--- config.mk ---
export PLATFORM = asap7
export DESIGN_NAME = if_fetch_ctrl
export DESIGN_NICKNAME = d
export VERILOG_FILES = /design/src/rtl/if_fetch_ctrl.sv
export SDC_FILE = /design/constraint.sdc
export NUM_CORES = 1
export LEC_CHECK = 0
export BUFFER_PORTS_ARGS = -buffer_cell BUFx2_ASAP7_75t_R
export CAP_MARGIN = 20
export CORE_MARGIN = 3
export CORE_UTILIZATION = 61
export CORNER = BC
export CTS_BUF_LIST = BUFx4_ASAP7_75t_R BUFx8_ASAP7_75t_R
export DETAILED_ROUTE_END_ITERATION = 16
export PLACE_DENSITY = 0.93
export SLEW_MARGIN = 20
export SYNTH_ARGS = -nofsm -noshare
export SYNTH_HDL_FRONTEND = slang
export SYNTH_SLANG_ARGS = --single-unit
--- constraint.sdc ---
# times in ps, capacitances in fF
create_clock -name clk -period 290 [get_ports clk]
set_input_delay 14.5 -clock clk [delete_from_list [all_inputs] [get_ports clk]]
set_output_delay 14.5 -clock clk [all_outputs]
set_load 1 [all_outputs]
--- src/rtl/if_fetch_ctrl.sv ---
// rtl/if_fetch_ctrl.sv - instruction-fetch stage controller: PC, IF/ID register, stalls, delayed branches
//
// Ports:
//   clk, rst            clock; synchronous active-high reset
//   IF_loadUseStall     hold PC and IF/ID this cycle (hazard detector)
//   IF_memConflict      MEM stage owns instruction memory; inject a bubble
//   IF_branchTaken      ID-stage branch resolved taken (one delay slot)
//   IF_branchTarget     redirect address, valid with IF_branchTaken
//   IF_instrIn          instruction memory data for IF_pc, same cycle
//   IF_pc               PC register / instruction memory address
//   IF_imemRead         instruction memory read enable (combinational)
//   IF_ID_instruction   IF/ID instruction register
//   IF_ID_pcPlus1       IF/ID fetch address + 1
//   IF_ID_valid         IF/ID holds a real instruction (0 = bubble)
//   IF_stallCount       saturating count of stall cycles since reset
module if_fetch_ctrl #(
  parameter logic [15:0] RESET_PC  = 16'h0000,
  parameter logic [15:0] NOP_INSTR = 16'h0800
) (
  input  logic        clk,
  input  logic        rst,
  input  logic        IF_loadUseStall,
  input  logic        IF_memConflict,
  input  logic        IF_branchTaken,
  input  logic [15:0] IF_branchTarget,
  input  logic [15:0] IF_instrIn,
  output logic [15:0] IF_pc,
  output logic        IF_imemRead,
  output logic [15:0] IF_ID_instruction,
  output logic [15:0] IF_ID_pcPlus1,
  output logic        IF_ID_valid,
  output logic [15:0] IF_stallCount
);

  // PEND: a taken branch's delay slot has not been fetched yet; r_tgt holds the target.
  typedef enum logic {ST_RUN, ST_PEND} state_t;

  state_t      r_state;
  logic [15:0] r_pc;
  logic [15:0] r_tgt;
  logic [15:0] r_instr;
  logic [15:0] r_pcp1;
  logic        r_valid;
  logic [15:0] r_stall_cnt;

  state_t      w_state_nxt;
  logic [15:0] w_pc_nxt;
  logic [15:0] w_tgt_nxt;
  logic [15:0] w_instr_nxt;
  logic [15:0] w_pcp1_nxt;
  logic        w_valid_nxt;
  logic [15:0] w_pc_plus1;
  logic        w_stall;

  assign w_pc_plus1 = r_pc + 16'd1;
  assign w_stall    = IF_loadUseStall || IF_memConflict;

  always_ff @(posedge clk) begin
    if (rst) begin
      r_state     <= ST_RUN;
      r_pc        <= RESET_PC;
      r_tgt       <= 16'h0000;
      r_instr     <= NOP_INSTR;
      r_pcp1      <= 16'h0000;
      r_valid     <= 1'b0;
      r_stall_cnt <= 16'h0000;
    end else begin
      r_state <= w_state_nxt;
      r_pc    <= w_pc_nxt;
      r_tgt   <= w_tgt_nxt;
      r_instr <= w_instr_nxt;
      r_pcp1  <= w_pcp1_nxt;
      r_valid <= w_valid_nxt;
      if (w_stall && (r_stall_cnt != 16'hFFFF)) begin
        r_stall_cnt <= r_stall_cnt + 16'd1;
      end
    end
  end

  always_comb begin
    w_state_nxt = r_state;
    w_pc_nxt    = r_pc;
    w_tgt_nxt   = r_tgt;
    w_instr_nxt = r_instr;
    w_pcp1_nxt  = r_pcp1;
    w_valid_nxt = r_valid;
    if (IF_loadUseStall) begin
      // Everything holds; a branch decision from a stalled ID stage is not final.
    end else if (IF_memConflict) begin
      // Bubble into ID; pcPlus1 is left alone. A branch resolved now still
      // owes its delay slot, so remember the target until the fetch succeeds.
      w_instr_nxt = NOP_INSTR;
      w_valid_nxt = 1'b0;
      if ((r_state == ST_RUN) && IF_branchTaken) begin
        w_tgt_nxt   = IF_branchTarget;
        w_state_nxt = ST_PEND;
      end
    end else begin
      w_instr_nxt = IF_instrIn;
      w_pcp1_nxt  = w_pc_plus1;
      w_valid_nxt = 1'b1;
      if (r_state == ST_PEND) begin
        w_pc_nxt    = r_tgt;
        w_state_nxt = ST_RUN;
      end else begin
        w_pc_nxt = IF_branchTaken ? IF_branchTarget : w_pc_plus1;
      end
    end
  end

  assign IF_pc             = r_pc;
  assign IF_imemRead       = !rst && !IF_memConflict;
  assign IF_ID_instruction = r_instr;
  assign IF_ID_pcPlus1     = r_pcp1;
  assign IF_ID_valid       = r_valid;
  assign IF_stallCount     = r_stall_cnt;

endmodule

==> results_dict.tcl, run 1 <==
set metrics [dict create \
    status "finished, final reports clean" \
    die_x_um 15.8 \
    leakage_nw 42.8 \
    grt_overflow 0 \
    hold_slack_ps 1.04 \
    yosys.area_share.adder_pct 0 \
    dieArea_sq_um 250 \
    synthXorXnorAreaFrac_pct 3.35 \
    cts_max_path_buffers 2 \
    io_pins 103 \
    area_growth_pct 21.4 \
    place_hpwl_mm 1.06 \
    start_util_pct 63.7 \
    synth-seq-cells 82 \
    clkTransAtPathRegs_ps 18 \
    p_clk_share_pct 27.5 \
    cts_buffers 9 \
    period_minus_slack_ps 210 \
    clock_skew_ps 3.99 \
    layout_common_cells "BUFx2 (149), DFFHQNx1 (82), INVx1 (75)" \
    wl_per_cell_um 2.13 \
    synth_top_area_cell "DFFHQNx1" \
    vias 4643 \
    setup_slack_ps 79.5 \
    r2r_end "IF_pc[13]" \
    endpoint "IF_pc[13]" \
    syn_inst 461 \
    core_area_sq_um 92.4 \
    finalNetCount 635 \
    wirelength_mm 1.43 \
    finalHoldViolCount 0 \
    power_density_nw_per_um2 11900 \
    dp_slack_ps 78.7 \
    final_max_slew_viol_count 0 \
    worst-r2r-cell-count 5 \
    tritoncts "done" \
    num-fill-cells 441 \
    htreeDepth 3 \
    worstHoldPathType "input pin to register" \
    fp.dieH_um 15.8 \
    fmax_ghz 4.75 \
    crit_path_start_kind "register" \
    cts_resized 0 \
    rsz0062_at_grt "no" \
    fin_tns_setup_ps 0 \
    yosys-top-cells-area "DFFHQNx1 (41%), OA211x2 (9.9%), NAND2x1 (6.7%)" \
    drive_gt1_share_pct 44.9 \
    syn_nets 498 \
    p_comb_share_pct 17.8 \
    seq_area_frac_synth_pct 40.6 \
    first_pass_iters 4 \
    syn_area_per_cell_sq_um 0.128 \
    r2r-start "IF_pc[1]" \
    hold_path_depth 3 \
    row_count 35 \
    yosys_warnings 1 \
    ir_drop_mv 4.12 \
    grt_pass1_vias 4293 \
    cp-end-kind "register" \
    n_antenna_cell 0 \
    crit_required_ps 329 \
    drv_cap 0 \
    power_frac_seq_pct 54.7 \
    r2r_slack_ps 80 \
    track_usage_pct 6.74 \
    arrival_ps 249 \
    drc 0 \
    setup_violations 0 \
    first_iter_violations 126 \
    grt_pass1_wl_mm 2.19 \
    synth_comb_area_leader "compound AO/OA/AOI/OAI gates" \
    cts_root_buffer "BUFx4" \
    startpoint "IF_pc[1]" \
    antenna_left 0 \
    syn-cell-area_sq_um 58.8 \
    io_buffer_count 102 \
    relSlewSlack_pct 67.3 \
    path_class "register to register" \
    crit_fanout 6 \
    synthSimpleGateAreaFrac_pct 20.7 \
    internal_power_mw 0.612 \
    via_per_inst 6.92 \
    fin_crit_sh_pct 72.6 \
    clk_latency_ps 48 \
    synth.top_cell.area_share_pct 40.6 \
    mostFrequentLayoutCell "BUFx2" \
    numClockSinks 82 \
    swShare_pct 28.0 \
    worst_pin_slew_ps 105 \
    grt_max_degree 49 \
    p_switching_mw 0.239 \
    synth_compound_area_share_pct 25.8 \
    yosys.cell_types.count 30 \
    gp_congestion 0.539 \
]
-- kinds of logic after synthesis --
| kind of cell | Yosys count |
|---|---|
| xor gates and xnor gates | 12 |
| DFF | 82 |
| buffers and inverters | 105 |
| and+or+nand+nor | 134 |
| AOI/OAI and AO/OA | 128 |
-- through the flow --
step	util (%)	instance area (sq um)	instances	power [mW]
6_report	77.3	71.4	671	0.851
5_1_grt	77.3	71.4	671	0.870
4_1_cts	77.3	71.4	671	0.851
2_1_floorplan	-	58.8	461	0.581
3_3_place_gp	72.2	66.7	610	0.617
3_5_place_dp	72.2	66.7	610	0.619
-- worst min-delay path by stage --
| stage | startpoint | slack, ps | to |
|---|---|---|---|
| 2_1_floorplan | IF_branchTarget[0] | 26 | r_tgt[0] |
| 3_3_place_gp | IF_stallCount[15] | 37 | IF_stallCount[15] |
| 3_5_place_dp | IF_stallCount[15] | 38 | IF_stallCount[15] |
| 4_1_cts | IF_branchTarget[13] | 0.5 | r_tgt[13] |
| 5_1_grt | IF_branchTarget[13] | 0.1 | r_tgt[13] |
| 6_report | IF_branchTarget[13] | 1 | r_tgt[13] |
-- power by group through the flow --
stage / clock network, mW / logic [mW] / registers (mW)
after global routing: 0.244 / 0.159 / 0.467
after global placement: 0 / 0.136 / 0.481
after detailed placement: 0 / 0.137 / 0.482
final: 0.234 / 0.151 / 0.466
after floorplan: 0 / 0.101 / 0.480
after CTS: 0.233 / 0.152 / 0.466
-- critical path: stages, from the launching register on --
cell      delay, ps
DFFHQNx1         52
OR5x1            47
OR4x2            45
OR4x1            30
AOI21x1           9
OA21x2           19
-- layer usage --
layer	global-route usage, %	vias to the layer above	routed length [um]
M7	0	-	0
M6	0	0	0
M5	3.41	0	108
M4	2.92	74	190
M3	13.3	343	679
M2	13.2	2397	452
M1	-	1829	-
-- cell usage after synthesis --
master / number
AO32x1: 4
AND3x1: 7
OA211x2: 50
DFFHQNx1: 82
AO21x1: 14
AND5x1: 1
NAND2x1: 45
OR5x1: 3
OR4x1: 7
XNOR2x1: 3
AOI21x1: 9
BUFx6f: 1
OAI22x1: 1
NOR3x1: 3
OA21x2: 7
AO22x1: 16
INVx1: 75
AOI221x1: 3
OR3x1: 18
OR4x2: 1
OR2x2: 10
BUFx3: 2
AO221x1: 6
AOI211x1: 1
OR3x2: 1
BUFx2: 27
NOR2x1: 16
AND2x2: 22
OAI21x1: 17
XNOR2x2: 9
-- area by class of cell --
cell class                      instances  area [sq um]  area share [%]
Sequential cell                        82          23.9            33.5
Timing Repair Buffer                  156          11.5            16.1
Tap cell                               70          2.04            2.86
Clock inverter                          5         0.394           0.551
Inverter                               75          3.28            4.59
Multi-Input combinational cell        274          29.3            41.1
Clock buffer                            9         0.919            1.29
-- sequential cells by signal (all words and copies together), names as in the netlist --
name               count
IF_pc                 16
IF_stallCount         16
r_state                1
IF_ID_valid            1
r_tgt                 16
IF_ID_pcPlus1         16
IF_ID_instruction     16
-- timing repair --
| item | CTS | global route |
|---|---|---|
| setup buffers | 0 | 0 |
| hold buffers | 47 | 0 |
| hold endpoints to repair | 34 | 0 |
Power figures use the tool's default switching activity.
==> inputs of run 2 (changes only) <==
--- a/config.mk
+++ b/config.mk
@@ -8,11 +8,11 @@
 export BUFFER_PORTS_ARGS = -buffer_cell BUFx2_ASAP7_75t_R
 export CAP_MARGIN = 20
 export CORE_MARGIN = 3
-export CORE_UTILIZATION = 61
+export CORE_UTILIZATION = 51
 export CORNER = BC
 export CTS_BUF_LIST = BUFx4_ASAP7_75t_R BUFx8_ASAP7_75t_R
 export DETAILED_ROUTE_END_ITERATION = 16
-export PLACE_DENSITY = 0.93
+export PLACE_DENSITY = 0.84
 export SLEW_MARGIN = 20
 export SYNTH_ARGS = -nofsm -noshare
 export SYNTH_HDL_FRONTEND = slang
==> constraint.sdc (replaced) <==
# times in ps, capacitances in fF
create_clock -name clk -period 190 [get_ports clk]
set_input_delay 9.5 -clock clk [delete_from_list [all_inputs] [get_ports clk]]
set_output_delay 9.5 -clock clk [all_outputs]
set_load 1 [all_outputs]
==> results_dict.tcl, run 2 (synthesized netlist as in run 1, its figures left out) <==
set metrics [dict create \
    status "finished, final reports clean" \
    leakage_nw 48.9 \
    wl_per_cell_um 2.07 \
    place_area_sq_um 70.0 \
    internal_power_mw 1.00 \
    drc 0 \
    cts_root_buffer "BUFx4" \
    power_density_nw_per_um2 17900 \
    crit_fanout 5 \
    ir_drop_mv 8.14 \
    clk_latency_ps 47 \
    core_area_sq_um 110 \
    num-fill-cells 542 \
    relSlewSlack_pct 75.3 \
    grt_max_degree 41 \
    finalNetCount 691 \
    area_growth_pct 30.6 \
    dp_slack_ps -4.77 \
    rsz0062_at_grt "yes" \
    drive_gt1_share_pct 50.2 \
    cts_max_path_buffers 2 \
    die_x_um 16.7 \
    dieArea_sq_um 280 \
    htreeDepth 3 \
    n_antenna_cell 0 \
    crit_path_start_kind "register" \
    p_switching_mw 0.374 \
    postLayoutCoreUtil_pct 70.0 \
    via_per_inst 6.64 \
    m2Wirelength_um 500 \
    wl_m4_um 167 \
    io_pins 103 \
    power_frac_seq_pct 51.2 \
    tritoncts "done" \
    first_pass_iters 4 \
    numClockSinks 82 \
    cp-end-kind "register" \
    fp.dieH_um 16.7 \
    clock_skew_ps 2.70 \
    place_hpwl_mm 1.12 \
    worstHoldPathType "input pin to register" \
    fin_crit_sh_pct 98.2 \
    layout_common_cells "BUFx2 (171), DFFHQNx1 (81), INVx1 (75)" \
    p_clk_share_pct 29.6 \
    cts_buffers 9 \
    swShare_pct 27.2 \
    antenna_left 0 \
    arrival_ps 227 \
    worst_pin_slew_ps 79.2 \
    final_max_slew_viol_count 0 \
    setup_violations 0 \
    gp_congestion 0.555 \
    io_buffer_count 102 \
    finalHoldViolCount 0 \
    mostFrequentLayoutCell "BUFx2" \
    stdcell_area_sq_um 76.8 \
    clkTransAtPathRegs_ps 19 \
    track_usage_pct 6.34 \
    grt_overflow 0 \
    wirelength_mm 1.52 \
    crit_required_ps 230 \
    p_comb_share_pct 19.2 \
    vias 4882 \
    path_class "register to register" \
    drv_cap 0 \
    period_minus_slack_ps 186 \
    grt_pass1_vias 4629 \
    setup_slack_ps 3.51 \
    r2r_slack_ps 4 \
    fmax_ghz 5.36 \
    grt_pass1_wl_mm 2.32 \
    first_iter_violations 83 \
    start_util_pct 53.6 \
    m3_length_um 746 \
    row_count 38 \
]
-- run 2: repair_timing --
| action | 4_1_cts | 5_1_grt |
|---|---|---|
| hold buffers | 69 | 0 |
| hold endpoints to repair | 43 | 0 |
| pin swaps | 1 | 3 |
| setup buffers | 1 | 1 |
| endpoints found under the setup margin | 2 | 3 |
| gates resized for setup | 0 | 2 |
-- run 2: layout make-up --
cell class	count	area [sq um]	area share [%]
clock buffer	12	1.30	1.69
inverter	75	3.28	4.27
sequential	82	23.9	31.2
tap	76	2.22	2.89
timing repair buffer	212	16.3	21.3
multi-input combinational	274	29.4	38.3
clock inverter	4	0.321	0.418
-- run 2: power by group through the flow --
stage / sequential, mW / clock, mW / combinational, mW
after CTS: 0.704 / 0.407 / 0.264
after global placement: 0.727 / 0 / 0.231
final: 0.703 / 0.407 / 0.264
after floorplan: 0.732 / 0 / 0.154
after detailed placement: 0.728 / 0 / 0.233
after global routing: 0.704 / 0.424 / 0.277
-- run 2: worst paths after layout --
kind / start / cells after the start / end
setup / recovery: IF_pc[4] / 5 / IF_pc[13]
hold / removal: IF_branchTarget[10] / 4 / r_tgt[10]
setup reg to reg: IF_pc[4] / 5 / IF_pc[13]
hold reg to reg: IF_ID_pcPlus1[10] / 2 / IF_ID_pcPlus1[10]
-- run 2: per-stage QoR --
step                      total power, mW  hold WS, ps  TNS (ps)  std cells
after global placement              0.958         24.5     -1.19        648
after global routing                 1.41         3.10    -0.574        735
after CTS                            1.38         3.33         0        734
final                                1.37         4.74         0        735
after detailed placement            0.961         24.7     -4.77        648
after floorplan                     0.886         20.6     -36.8        461
-- run 2: per-layer routing --
layer	up-vias	share of wire [%]	GRT usage [%]
M7	-	0	0
M6	0	0	0
M5	0	7.2	3.12
M4	87	11	2.72
M3	297	49	13.0
M2	2554	33	12.1
M1	1944	-	-
-- run 2: worst max-delay path, stage by stage (launching register included) --
cell      delay, ps
DFFHQNx1         40
OR5x1            44
OR4x2            41
OR4x1            28
AOI21x1           9
OA21x2           17
==> inputs of run 3 (changes only) <==
--- a/config.mk
+++ b/config.mk
@@ -5,15 +5,15 @@
 export SDC_FILE = /design/constraint.sdc
 export NUM_CORES = 1
 export LEC_CHECK = 0
+export ABC_AREA = 1
 export BUFFER_PORTS_ARGS = -buffer_cell BUFx2_ASAP7_75t_R
 export CAP_MARGIN = 20
 export CORE_MARGIN = 3
-export CORE_UTILIZATION = 51
+export CORE_UTILIZATION = 52
 export CORNER = BC
 export CTS_BUF_LIST = BUFx4_ASAP7_75t_R BUFx8_ASAP7_75t_R
 export DETAILED_ROUTE_END_ITERATION = 16
 export PLACE_DENSITY = 0.84
-export SLEW_MARGIN = 20
 export SYNTH_ARGS = -nofsm -noshare
 export SYNTH_HDL_FRONTEND = slang
 export SYNTH_SLANG_ARGS = --single-unit
==> constraint.sdc (replaced) <==
# times in ps, capacitances in fF
create_clock -name clk -period 158 [get_ports clk]
set_input_delay 7.9 -clock clk [delete_from_list [all_inputs] [get_ports clk]]
set_output_delay 7.9 -clock clk [all_outputs]
set_load 1 [all_outputs]
==> results_dict.tcl, run 3 <==
set metrics [dict create \
    status "complete, but fails checks" \
    violations "negative setup slack" \
    dp_slack_ps -30.8 \
    path_class "register to register" \
    antenna_left 0 \
    worstHoldPathType "input pin to register" \
    vias 5150 \
    stdcell_count 812 \
    layout_common_cells "BUFx2 (176), INVx1 (84), DFFHQNx1 (79)" \
    first_pass_iters 4 \
    yosys-top-cells-area "DFFHQNx1 (38%), OA21x2 (7.6%), AOI21x1 (7.0%)" \
    power_density_nw_per_um2 20700 \
    crit_fanout 12 \
    synth-main-ff-cell "DFFHQNx1" \
    finalHoldViolCount 0 \
    leakage_nw 54.8 \
    ir_drop_mv 9.59 \
    worst-r2r-cell-count 9 \
    seq_area_frac_synth_pct 37.8 \
    syn_area_per_cell_sq_um 0.125 \
    m2Wirelength_um 516 \
    postLayoutCoreUtil_pct 73.9 \
    yosysMostFrequentCell "INVx1" \
    grt_pass1_vias 5061 \
    mostFrequentLayoutCell "BUFx2" \
    place_hpwl_mm 1.18 \
    fmax_ghz 5.41 \
    via_per_inst 6.34 \
    synth-seq-cells 82 \
    cts_max_path_buffers 2 \
    crit_path_start_kind "register" \
    yosys_warnings 1 \
    io_pins 103 \
    syn_nets 541 \
    core_area_sq_um 115 \
    setup_slack_ps -26.9 \
    synth.top_cell.area_share_pct 37.8 \
    fin_tns_setup_ps -471 \
    synth_top_area_cell "DFFHQNx1" \
    grt_max_degree 35 \
    n_antenna_cell 0 \
    tritoncts "done" \
    wl_m4_um 268 \
    wirelength_mm 1.60 \
    track_usage_pct 6.72 \
    relSlewSlack_pct 71.1 \
    finalNetCount 767 \
    r2r_slack_ps -27 \
    numClockSinks 82 \
    die_x_um 17.0 \
    crit_required_ps 195 \
    worst_pin_slew_ps 92.4 \
    rsz0062_at_grt "yes" \
    clkTransAtPathRegs_ps 18 \
    drv_cap 0 \
    setup_violations 32 \
    cp-end-kind "register" \
    htreeDepth 3 \
    arrival_ps 222 \
    grt_pass1_wl_mm 2.49 \
    period_minus_slack_ps 185 \
    dieArea_sq_um 290 \
    hold_path_depth 4 \
    cts_root_buffer "BUFx4" \
    dpl.cell_count 719 \
    drc 0 \
    start_util_pct 54.7 \
    row_count 39 \
    wl_per_cell_um 1.98 \
    num-fill-cells 501 \
    fin_crit_sh_pct 117 \
    drive_gt1_share_pct 52.7 \
    io_buffer_count 102 \
    first_iter_violations 66 \
    yosys.cell_types.count 29 \
    grt_overflow 0 \
    syn_inst 504 \
    fp.dieH_um 17.0 \
    async_flop_share_pct 0 \
    clock_skew_ps 2.57 \
    cts_buffers 9 \
    gp_congestion 0.545 \
    top_layer "M5" \
    final_max_slew_viol_count 0 \
    syn-cell-area_sq_um 63.2 \
    yosys-top-cells-count "INVx1 (86), DFFHQNx1 (82), OA21x2 (47), NAND2x1 (42), AOI21x1 (38)" \
    clk_latency_ps 48 \
    m3_length_um 764 \
    area_growth_pct 34.9 \
]
[run 3: cell types whose count changed in the layout (fill, tap and decap cells not counted), sizes merged, moves of 19 or more]
cell / previous run / this run
OA21: 7 / 47
OA211: 50 / 11
XOR2: 0 / 19
OR3: 19 / 0
BUF: 224 / 258
NOR2: 16 / 36
AOI21: 9 / 38
[run 3: cell families (layout without fill, tap and decap cells)]
kind of cell / after synthesis / after routing / share of synthesized area, %
compound gates: 163 / 163 / 29.1
xor+xnor: 19 / 19 / 4.85
simple gates: 123 / 123 / 18.3
buf+inv: 117 / 347 / 9.97
flops: 82 / 82 / 37.8
[run 3: worst max-delay path, stage by stage, from the launching register on]
cell and delay [ps]:
DFFHQNx1 46, NOR2x2 15, NAND2x2 12, NOR2x2 11, NAND2x2 14, NOR2x2 9
AOI21x1 19, BUFx6f 24, NAND2x1 10, AOI21x1 9
[run 3: path summary, 6_finish.rpt]
path / endpoint / start
worst min-delay path: IF_ID_valid / IF_memConflict
worst max-delay path: IF_stallCount[5] / IF_stallCount[1]
worst max register to register: IF_stallCount[5] / IF_stallCount[1]
worst min register to register: IF_pc[13] / IF_pc[13]
[run 3: stage by stage]
| step | instance area (sq um) | power (mW) | hold slack (ps) |
|---|---|---|---|
| 2_1_floorplan | 63.8 | 1.11 | 9.76 |
| 3_3_place_gp | 77.0 | 1.21 | 23.0 |
| 3_5_place_dp | 77.0 | 1.21 | 23.6 |
| 4_1_cts | 84.6 | 1.76 | 0.282 |
| 5_1_grt | 85.3 | 1.81 | 0.0471 |
| 6_report | 85.3 | 1.76 | 2.37 |
[run 3: final cells by class]
class,instances,area [sq um],area share (%)
timing repair buffer,244,19.4,22.7
clock inverter,1,0.0875,0.103
sequential,82,24.0,28.1
clock buffer,14,1.72,2.02
multi-input combinational,305,33.9,39.8
inverter,88,3.92,4.60
tap,78,2.27,2.67
[run 3: layer usage]
metal  track usage [%]  vias to the layer above
M6                   0                        0
M7                   0                        -
M2                12.6                     2702
M3                13.4                      316
M1                   -                     2075
M5                1.84                        0
M4                5.00                       57
[run 3: power breakdown]
part           switching (mW)  internal [mW]  total, mW
Combinational           0.177          0.201      0.378
Clock                   0.268          0.268      0.536
Sequential             0.0218          0.829      0.850
Total                   0.467           1.30       1.76
[run 3: what timing repair did]
item                                    CTS  global route
endpoints found under the setup margin   28            36
hold endpoints to repair                 49             1
pin swaps                                 6             5
hold buffers                             74             1
setup buffers                             1             4
gates resized for setup                   7             6
